### src/rtl/fact_seq_pkg.sv
// fact_pkg: shared state encoding and default widths for the factorial engine
package fact_pkg;
  localparam int DEF_SIZE = 8;
  localparam int DEF_RES_SIZE = 32;
  typedef enum logic [1:0] {
    IDLE = 2'd0,
    CALC = 2'd1,
    DONE = 2'd2
  } state_t;
endpackage

### src/rtl/fact_seq_cmp.sv
// cmp: unsigned greater-than comparator
module cmp #(
  parameter int SIZE_ = 8
) (
  input  logic [SIZE_-1:0] a_,
  input  logic [SIZE_-1:0] b_,
  output logic             gt_
);
  assign gt_ = a_ > b_;
endmodule

### src/rtl/fact_seq.sv
// fact_seq: iterative n! engine with sticky overflow, loop exit decided by cmp
module fact_seq
  import fact_pkg::*;
#(
  parameter int SIZE_ = DEF_SIZE,
  parameter int RES_SIZE_ = DEF_RES_SIZE
) (
  input  logic                 clk_,
  input  logic                 rst_,
  input  logic                 start_,
  input  logic [SIZE_-1:0]     n_,
  output logic                 busy_,
  output logic                 done_,
  output logic [RES_SIZE_-1:0] result_,
  output logic                 ovf_
);
  state_t state, nxt;
  logic [SIZE_-1:0] n_r;
  logic [SIZE_:0] i_r;
  logic [RES_SIZE_-1:0] acc_r;
  logic ovf_r;
  logic gt;
  logic [RES_SIZE_+SIZE_:0] prod;
  // i_r is one bit wider than n so the counter reaches n+1 without wrapping
  cmp #(.SIZE_(SIZE_ + 1)) u_cmp (
    .a_ (i_r),
    .b_ ({1'b0, n_r}),
    .gt_(gt)
  );
  assign prod = {{(SIZE_ + 1){1'b0}}, acc_r} * {{RES_SIZE_{1'b0}}, i_r};
  // state register
  always_ff @(posedge clk_ or posedge rst_) begin
    if (rst_) state <= IDLE;
    else state <= nxt;
  end
  // next state: leave CALC once the counter passes n
  always_comb begin
    nxt = state == IDLE ? (start_ ? CALC : IDLE) :
          state == CALC ? (gt ? DONE : CALC) : IDLE;
  end
  // outputs decoded straight from the state flops
  always_comb begin
    busy_ = state != IDLE;
    done_ = state == DONE;
  end
  // datapath: load on accepted start, multiply per CALC cycle, publish on exit
  always_ff @(posedge clk_ or posedge rst_) begin
    if (rst_) begin
      n_r <= '0;
      i_r <= '0;
      acc_r <= '0;
      ovf_r <= 1'b0;
      result_ <= '0;
      ovf_ <= 1'b0;
    end else if (state == IDLE && start_) begin
      n_r <= n_;
      i_r <= (SIZE_ + 1)'(2);
      acc_r <= RES_SIZE_'(1);
      ovf_r <= 1'b0;
    end else if (state == CALC && gt) begin
      result_ <= acc_r;
      ovf_ <= ovf_r;
    end else if (state == CALC) begin
      acc_r <= prod[RES_SIZE_-1:0];
      ovf_r <= ovf_r | (|prod[RES_SIZE_+SIZE_:RES_SIZE_]);
      i_r <= i_r + 1'b1;
    end
  end
endmodule

### config.mk
export PLATFORM = ihp-sg13g2
export DESIGN_NAME = fact_seq
export DESIGN_NICKNAME = d
export VERILOG_FILES = /design/src/rtl/fact_seq_pkg.sv /design/src/rtl/fact_seq_cmp.sv /design/src/rtl/fact_seq.sv
export SDC_FILE = /design/constraint.sdc
export NUM_CORES = 1
export LEC_CHECK = 0
export BUFFER_PORTS_ARGS = -buffer_cell sg13g2_buf_2
export CORE_MARGIN = 24
export CORE_UTILIZATION = 50
export CTS_CLUSTER_SIZE = 5
export DETAILED_ROUTE_END_ITERATION = 7
export GPL_TIMING_DRIVEN = 0
export PLACE_DENSITY = 0.66
export SYNTH_ARGS = -nofsm -noshare
export SYNTH_HDL_FRONTEND = slang
export SYNTH_SLANG_ARGS = --single-unit
### constraint.sdc
create_clock -name clk_ -period 6.87 [get_ports clk_]
set_input_delay 0.687 -clock clk_ [delete_from_list [all_inputs] [get_ports clk_]]
set_output_delay 0.687 -clock clk_ [all_outputs]
set_load 0.005 [all_outputs]
==> results of run 1 <==
-- registers in the layout (all words and copies together), names as in the netlist --
name,count
n_r,8
acc_r,32
i_r,9
result_,32
state,2
ovf_,1
ovf_r,1
-- stage by stage --
| step | instance area (sq um) | hold slack (ps) | instances | util (%) | setup slack, ps |
|---|---|---|---|---|---|
| after floorplan | 29200 | 281 | 2465 | - | 3840 |
| after global placement | 29600 | 303 | 2510 | 51.5 | 2830 |
| after detailed placement | 30600 | 307 | 2641 | 53.2 | 1760 |
| after CTS | 31400 | 318 | 2669 | 54.6 | 1750 |
| after global routing | 31400 | 330 | 2669 | 54.6 | 1380 |
| final | 31400 | 315 | 2669 | 54.6 | 1730 |
-- worst max path at each step --
stage	start	endpoint	slack (ps)
after global placement	i_r[0]	ovf_r	2830
after CTS	i_r[0]	ovf_r	1750
after detailed placement	i_r[0]	ovf_r	1760
final	i_r[0]	ovf_r	1730
after global routing	i_r[0]	ovf_r	1380
after floorplan	i_r[3]	ovf_r	3840
-- area by class of cell --
| class | count | area (sq um) |
|---|---|---|
| timing repair buffer | 176 | 1360 |
| buffer | 244 | 3000 |
| multi-input combinational | 2071 | 21700 |
| sequential | 85 | 4160 |
| inverter | 65 | 359 |
| clock buffer | 17 | 749 |
| clock inverter | 11 | 59.9 |
| fill | 3481 | 26100 |
-- cells in the mapped netlist (all sizes together) --
cell type,n,share of area [%]
nor2b,41,1.3
nand3,65,2.0
nor4,10,0.45
xor2,107,5.3
or2,71,2.2
a22oi,59,2.2
nand4,60,2.2
or4,3,0.15
or3,8,0.35
o21ai,239,7.4
and4,7,0.35
a21o,46,2.0
nor3,22,0.71
and3,15,0.65
a21oi,121,3.8
and2,87,2.7
buf,244,10
nand3b,13,0.57
nand2,423,11
mux2,52,3.2
nand2b,42,1.3
nor2,168,4.2
xnor2,365,18
a221oi,47,2.3
dfrbpq,85,14
inv,65,1.2
-- cell usage in the layout (no fill, tap or decap), types with 4 or more instances in the layout --
cell type  Yosys  final
xor2_1       107    107
nor3_1        21     21
nor4_1         8      8
or3_1          8      8
a21oi_2        4      4
a21oi_1      117    117
buf_2         53     98
buf_16         9     25
xnor2_1      365    365
buf_8         34     35
nand3b_1      13     13
buf_1        116    247
nand2b_1      41     41
inv_1         62     73
a22oi_1       59     59
and3_1        13     13
nor2b_1       39     39
or2_1         70     70
and4_1         7      7
a221oi_1      47     47
nand2_2        9      9
dfrbpq_1      85     85
mux2_1        52     52
buf_4         32     32
nand4_1       60     60
nor2_1       168    168
a21o_1        46     46
o21ai_1      239    239
and2_1        87     87
nand3_1       65     65
nand2_1      414    414
-- routing by layer --
layer | GRT usage [%] | routed length, microns
Metal5 | 0.175 | 645
Metal4 | 0.671 | 5800
Metal3 | 18.6 | 33100
Metal2 | 27.2 | 35200
-- cell families (layout without fill, tap and decap cells) --
family	Yosys count	in the layout	share of synthesized area, %
and+or+nand+nor	1035	1035	29.8
AOI/OAI and AO/OA	512	512	17.8
xor gates and xnor gates	472	472	23.5
buffers and inverters	309	513	11.5
DFF	85	85	14.3
muxes	52	52	3.23
-- worst register-to-register path, delay by kind of cell (launching register included) --
kind / cells / stage delay (ps)
buffers and inverters: 12 / 2150
AO/OA/AOI/OAI: 6 / 1050
AND/OR/NAND/NOR: 6 / 1040
XOR/XNOR: 5 / 600
flip-flops: 1 / 190
==> results.md, run 1 <==
- Drt pass-1 iters: 5
- CP max stage delay: approximately 350 ps
- Critical Path RT: 7040 ps
- Global route overflow: 0
- H-tree lvl count: 4
- First-pass GRT wire length: 114 mm
- Antenna viol nets, final: 0
- Fin. Hold Viols: 0
- Total routed wirelength: 74.7 mm
- Setup_tns: 0 ps
- Reg2reg end: ovf_r
- Reg2reg setup slack: 1730 ps
- 1st-iter DRT viols: 1583
- CP Class: reg -> reg
- R2R depth: 29
- Post-cts resize count: 0
- Worst hold endpoint: n_r[2]
- CP delay by family, top: buffers and inverters
- Tcrit/Tclk final: between 70% and 80%
- CTS buffer count: 17
- Initial antenna violation count: 0
- RSZ-0062 raised after global routing: false
- Largest net degree at the start of global routing: 17
- Max-Slew Margin vs Limit: 85.8%
- # Max-Cap Violations: 0
- Worst slew pin tran: 355 ps
- Syn. warnings: 1
- Worst Path Max Fanout: 8
- Rows: 63
- Total number of vias: 17400
- Post-synthesis register bit count: 85
- Worst Clk Skew: 18.3 ps
- Slew Viols, Final: 0
- Boundary pin count: 46
- Outcome: complete, but fails checks
- Yosys cell types: 39
- Syn nets: 2476
- Reg-to-reg startpoint: i_r[0]
- Failing checks: max-fanout violations
- Die Area: roughly 84000 sq um
- Dpl hpwl: a little over 60 mm
- CTS clk-pin slew, worst paths: 30 ps
- Number of remaining DRC errors: 0
- CP max-delay cell: a221oi_1
- Fmax: 194 MHz
- Tapcells: 0
- Core Area: 57500 sq um
- Number of port buffers: 45
- All-Layer GR Usage: approximately 11%
- Cell depth of the worst setup path: 29
- Final Setup Violations: 0
- Critical Path End Type: flip-flop
- Post-CTS Hold Fix Bufs: 0
- Vias in the first global route: 16600
- Sequential area share after synthesis: 14.3%
- Startpoint of the worst hold path: n_r[2]
- # diodes: 0
- Max-fanout violation count: 1
- Worst Path Buf+Inv: 12
- CTS tree: built
- Share of cells above drive strength 1: under 10%
- Final RePlAce weighted congestion: approximately 0.50
- CTS root buf: buf_8
- Die height: ~290 microns
- Postcts setup bufs: 0
- Fin crit period: 5140 ps
- Die Wd: 290 microns
- Crit path launch type: flip-flop
- Max Root-Sink Buffers: 2
- Cell area after synthesis: 29200 sq um
- Hold path cells: 2
- Starting Density: around half
- Wire per inst: 28.0 microns
- Crit path DAT: about 5300 ps
- Vias per inst: 6.53
- Syn Inst Count: around 2500
- Synth-to-layout area growth: 7.42%
- Clock sinks: 85
- Syn_area_per_cell: 11.9 sq um
- Clk Latency, worst-skew pair: 310 ps
- Hold Path Class: reg -> reg
- Fin nets: 2671
Power of run 1 is left out: the tool's default activity adds up to more than one toggle a clock period on the data nets, which glitch-free logic cannot reach.
==> run 2, diff against run 1 <==
==> constraint.sdc (replaced) <==
create_clock -name clk_ -period 5.1 [get_ports clk_]
set_input_delay 0.51 -clock clk_ [delete_from_list [all_inputs] [get_ports clk_]]
set_output_delay 0.51 -clock clk_ [all_outputs]
set_load 0.005 [all_outputs]
==> run 2 against run 1 <==
Against the previous run: the run still ends with max-fanout violations unresolved; sequential cell count is the same; cell area is 0.13% higher; setup slack worse by 1400 ps; utilization grew 0.069 points; worst hold slack about the same; global-route usage unchanged; via count increased by 0.49%; clock skew shrank 4.8 ps; count of clock-buffer cells in the layout stayed put; final cell count rose by 0.11%.
==> results.md, run 2 (same netlist as run 1, synthesis figures left out) <==
- Outcome: complete, but fails checks
- Failing checks: max-fanout violations
- Tcrit/Tclk final: 93.5% (+19 points)
- Rows: 63 (unchanged)
- Critical Path RT: 5270 ps (-1770 ps)
- WL Metal3: 33.1 mm (about the same)
- Boundary pin count: 46 (unchanged)
- All-Layer GR Usage: 11.5% (unchanged)
- Vias in the first global route: 16600 (+0.018%)
- Final RePlAce weighted congestion: 0.498 (unchanged)
- Metal2 WL: 34.8 mm (-1.1%)
- CTS clk-pin slew, worst paths: 30 ps (about the same)
- Max Root-Sink Buffers: 2 (unchanged)
- Largest net degree at the start of global routing: 17 (unchanged)
- Number of remaining DRC errors: 0 (unchanged)
- Die Area: 83900 sq um (unchanged)
- Global route overflow: 0 (unchanged)
- First-pass GRT wire length: 114 mm (about the same)
- Clock sinks: 85 (unchanged)
- Tapcells: 0 (unchanged)
- Area after DPL: 30600 sq um (unchanged)
- Total number of vias: 17500 (+0.49%)
- Final Setup Violations: 0 (unchanged)
- Hold Path Class: reg -> reg
- Commonest non-fill, non-tap cell in the layout: nand2_1
- CTS root buf: buf_8
- Max-Slew Margin vs Limit: 86.2% (+0.32 points)
- Fin nets: 2674 (+0.11%)
- CP max stage delay: 260 ps (-90 ps)
- RSZ-0062 raised after global routing: false
- Critical Path End Type: flip-flop
- Most used cell, CP: buf_1
- Post-route cell area: 31400 sq um (+0.13%)
- Starting Density: 50.8% (unchanged)
- H-tree lvl count: 4 (unchanged)
- # diodes: 0 (unchanged)
- CP delay by family, top: buffers and inverters
- Metal4 WL: 6.29 mm (+8.4%)
- Crit path DAT: 4930 ps (-380 ps)
- Share of cells above drive strength 1: 8.31% (+0.25 points)
- Antenna viol nets, final: 0 (unchanged)
- Core Area: 57500 sq um (unchanged)
- Biggest regs: acc_r x32, result_ x32, i_r x9
- 1st-iter DRT viols: 1563 (-1.3%)
- Post-CTS Hold Fix Bufs: 0 (unchanged)
- Worst slew pin tran: 347 ps (-8.04 ps)
- Max-fanout violation count: 1 (unchanged)
- CTS buffer count: 17 (unchanged)
- Die height: 290 microns (unchanged)
- Vias per inst: 6.56 (+0.37%)
- Number of port buffers: 45 (unchanged)
- CP max-delay cell: buf_1
- Fin. Hold Viols: 0 (unchanged)
- Commonest cells after routing, fill and taps aside: 414 x nand2_1, 365 x xnor2_1, 243 x buf_1
- Wire per inst: 28.0 microns (about the same)
- Pre-CTS WS: -5.39 ps (-1770 ps)
- CP Class: reg -> reg
- Crit path launch type: flip-flop
- Setup_tns: 0 ps (unchanged)
- Fmax: 210 MHz (+7.9%)
- Setup slack after layout: 333 ps (-1390 ps)
- Total routed wirelength: 74.8 mm (about the same)
- Slew Viols, Final: 0 (unchanged)
- Initial antenna violation count: 0 (unchanged)
- Drt pass-1 iters: 5 (unchanged)
- Worst Path Buf+Inv: 13 (+1)
- Dpl hpwl: 61.7 mm (unchanged)
- Worst Path Max Fanout: 8 (unchanged)
- # Max-Cap Violations: 0 (unchanged)
- CTS tree: built
- Fin crit period: 4770 ps (-376 ps)
- Worst Clk Skew: 13.5 ps (-4.80 ps)
- Die Wd: 290 microns (unchanged)
- Clk Latency, worst-skew pair: 310 ps (about the same)
- Synth-to-layout area growth: 7.56%
[run 2: cell count changes in the layout (fill, tap and decap cells not counted)]
| cell | delta |
|---|---|
| buf_1 | -4 |
| buf_2 | +6 |
| buf_4 | +1 |
[run 2: worst register-to-register path, delay by kind of cell (launching register included)]
kind / cells / stage delay [ps]
buffers and inverters: 13 / 2140
and+or+nand+nor: 7 / 950
AOI/OAI and AO/OA: 7 / 850
xor gates and xnor gates: 3 / 520
DFF: 1 / 190
[run 2: metrics by stage]
| step | util (%) | cells | hold slack (ps) |
|---|---|---|---|
| global route | 54.7 | 2672 | 330 |
| detailed placement | 53.2 | 2641 | 307 |
| finish | 54.7 | 2672 | 315 |
| CTS | 54.6 | 2670 | 318 |
| global placement | 51.5 | 2510 | 303 |
| floorplan | - | 2465 | 281 |
[run 2: layout make-up]
cell class | count | area [sq um]
Sequential cell | 85 | 4160
Clock buffer | 17 | 749
Inverter | 65 | 359
Clock inverter | 11 | 59.9
Buffer | 244 | 3000
Timing Repair Buffer | 179 | 1400
Fill cell | 3483 | 26100
Multi-Input combinational cell | 2071 | 21700
[run 2: routing by layer]
layer / vias to the layer above / part of all wire, % / GRT usage, %
Metal5: - / 0.81 / 0.175
Metal4: 49 / 8.4 / 0.671
Metal3: 895 / 44 / 18.6
Metal2: 7947 / 46 / 27.2
Metal1: 8634 / - / -
[run 2: repair_timing]
item / CTS / global route
resized for setup: 0 / 5
setup endpoints to repair: 1 / 4
setup buffers: 1 / 2
pin swaps: 1 / 1
[run 2: final timing paths]
path,slack [ps],depth (start not counted),start,endpoint
max,330,30,i_r[1],ovf_r
min,310,1,result_[12],result_[12]
max reg2reg,330,30,i_r[1],ovf_r
min reg2reg,310,1,result_[12],result_[12]
max in group asynchronous,3590,5,rst_,acc_r[25]
min in group asynchronous,770,3,rst_,result_[20]
Power of run 2 is left out for the same reason.
==> run 3, diff against run 2 <==
--- a/config.mk
+++ b/config.mk
@@ -6,12 +6,13 @@
 export NUM_CORES = 1
 export LEC_CHECK = 0
 export BUFFER_PORTS_ARGS = -buffer_cell sg13g2_buf_2
+export CORE_ASPECT_RATIO = 0.9
 export CORE_MARGIN = 24
-export CORE_UTILIZATION = 50
+export CORE_UTILIZATION = 65
 export CTS_CLUSTER_SIZE = 5
 export DETAILED_ROUTE_END_ITERATION = 7
 export GPL_TIMING_DRIVEN = 0
-export PLACE_DENSITY = 0.66
+export PLACE_DENSITY = 0.82
 export SYNTH_ARGS = -nofsm -noshare
 export SYNTH_HDL_FRONTEND = slang
 export SYNTH_SLANG_ARGS = --single-unit
==> run 3 against run 2 <==
Against the previous run: the run still ends with max-fanout violations unresolved; global-route usage up 2.5 points; worst hold slack about the same; register-to-register slack worse by 100 ps; first-iteration DRC count up 1.7%; clock skew down 7.8 ps; maximum frequency down 2.2%; largest cell class unchanged; sequential share of layout area about the same; non-clock buffer count up 3; count of clock-buffer cells in the layout unchanged; critical path type unchanged; utilization up 17 points; cell area about the same.
==> results.md, run 3 (same netlist as run 1, synthesis figures left out) <==
- CTS clk-pin slew, worst paths: 30 ps (about the same)
- Clock sinks: 85 (unchanged)
- CTS buffer count: 17 (unchanged)
- Min Hold Slack: 315 ps (-0.279 ps)
- Final RePlAce weighted congestion: 0.502 (+0.98%)
- # diodes: 0 (unchanged)
- Critical Path End Type: flip-flop
- Wire per inst: 27.1 microns (-3.2%)
- Max-Slew Margin vs Limit: 86.1% (about the same)
- Share of cells above drive strength 1: 8.15% (-0.16 points)
- Fin. Hold Viols: 0 (unchanged)
- Worst Path Max Fanout: 8 (unchanged)
- Biggest regs: acc_r x32, result_ x32, i_r x9
- Critical Path RT: 5270 ps (about the same)
- Fin nets: 2677 (+0.11%)
- Fin crit period: 4870 ps (+105 ps)
- Largest net degree at the start of global routing: 17 (unchanged)
- All-Layer GR Usage: 14.0% (+2.5 points)
- Fill count: 2219 (-36%)
- Routing usage on Metal3: 22.9% (+4.3 points)
- Vias per inst: 6.68 (+1.8%)
- Clk Latency, worst-skew pair: 300 ps (about the same)
- H-tree lvl count: 4 (unchanged)
- Most used routing layer: Metal2
- Metal4 WL: 6.71 mm (+6.6%)
- Crit path DAT: 5040 ps (+110 ps)
- Starting Density: 66.6% (+16 points)
- WL Metal3: 32.4 mm (-2.3%)
- Drt pass-1 iters: 5 (unchanged)
- Worst slew pin tran: 348 ps (+0.558 ps)
- Fmax: 205 MHz (-2.2%)
- Commonest cells after routing, fill and taps aside: 414 x nand2_1, 365 x xnor2_1, 250 x buf_1
- Final cell utilization of the core: 71.7% (+17 points)
- Outcome: complete, but fails checks
- Number of remaining DRC errors: 0 (unchanged)
- Max-fanout violation count: 1 (unchanged)
- Hold Path Class: reg -> reg
- Setup slack after layout: 228 ps (-105 ps)
- Synth-to-layout area growth: 7.61% (about the same)
- Dpl hpwl: 60.0 mm (-2.8%)
- 1st-iter DRT viols: 1589 (+1.7%)
- CTS tree: built
- Boundary pin count: 46 (unchanged)
- Die Area: 67600 sq um (-19%)
- Initial antenna violation count: 0 (unchanged)
- Failing checks: max-fanout violations
- Number of port buffers: 45 (unchanged)
- CP max-delay cell: buf_1
- Slew Viols, Final: 0 (unchanged)
- Die height: 249 microns (-14%)
- Global route overflow: 0 (unchanged)
- Post-route cell area: 31400 sq um (about the same)
- Commonest non-fill, non-tap cell in the layout: nand2_1
- Area after DPL: 30600 sq um (unchanged)
- Post-CTS Hold Fix Bufs: 0 (unchanged)
- Antenna viol nets, final: 0 (unchanged)
- CTS root buf: buf_8
- Total routed wirelength: 72.5 mm (-3.1%)
- Max Root-Sink Buffers: 2 (unchanged)
- Final Setup Violations: 0 (unchanged)
- Metal2 global-route usage: 33.2% (+6.0 points)
- Crit path launch type: flip-flop
- Die Wd: 271 microns (-6.3%)
- Most used cell, CP: buf_4
- CP Class: reg -> reg
- Global Route Metal4 Usage: 0.748% (+0.077 points)
- # Max-Cap Violations: 0 (unchanged)
- CP max stage delay: 260 ps (about the same)
- First-pass GRT wire length: 112 mm (-1.7%)
- Metal2 WL: 32.8 mm (-5.6%)
- Rows: 52 (-17%)
- Tcrit/Tclk final: 95.5% (+2.1 points)
- Vias in the first global route: 16500 (-0.23%)
- Pre-CTS WS: 105 ps (+110 ps)
- Tapcells: 0 (unchanged)
- Worst Clk Skew: 5.66 ps (-7.79 ps)
- Core Area: 43900 sq um (-24%)
- Total number of vias: 17900 (+2.0%)
==> run 3: cell types whose count changed in the layout (fill, tap and decap cells not counted), sizes merged <==
| cell | delta |
|---|---|
| buf | +3 |
==> run 3: layer usage <==
layer / part of all wire (%) / vias to the layer above
Metal1: - / 8643
Metal5: 0.85 / -
Metal3: 45 / 1158
Metal4: 9.2 / 67
Metal2: 45 / 7999
==> run 3: worst paths after layout <==
kind / start / end / slack (ps) / depth (start not counted)
min in group asynchronous: rst_ / acc_r[19] / 880 / 4
hold / removal: result_[14] / result_[14] / 310 / 1
setup / recovery: i_r[0] / ovf_r / 230 / 31
hold reg to reg: result_[14] / result_[14] / 310 / 1
setup reg to reg: i_r[0] / ovf_r / 230 / 31
max in group asynchronous: rst_ / ovf_ / 3740 / 6
==> run 3: through the flow <==
stage | instances | TNS, ps
after global placement | 2510 | 0
after CTS | 2669 | 0
final | 2675 | 0
after global routing | 2675 | -51.3
after detailed placement | 2641 | 0
after floorplan | 2465 | 0
==> run 3: final cells by class <==
cell class,count,area [sq um],share of cell area (%)
Clock buffer,17,749,2.38
Timing Repair Buffer,182,1410,4.50
Multi-Input combinational cell,2071,21700,69.0
Buffer,244,3000,9.53
Inverter,65,359,1.14
Clock inverter,11,59.9,0.190
Sequential cell,85,4160,13.2
==> run 3: repair_timing <==
item	CTS	global route
setup buffers	0	6
endpoints found under the setup margin	0	2
gates resized for setup	0	0
==> run 3: critical path, delay by kind of cell, from the launching register on <==
family                 cells  cell delay (ps)
AO/OA/AOI/OAI              6              760
AND/OR/NAND/NOR            6              850
buffers and inverters     14             2320
flip-flops                 1              210
XOR/XNOR                   5              610
Power of run 3 is left out for the same reason.
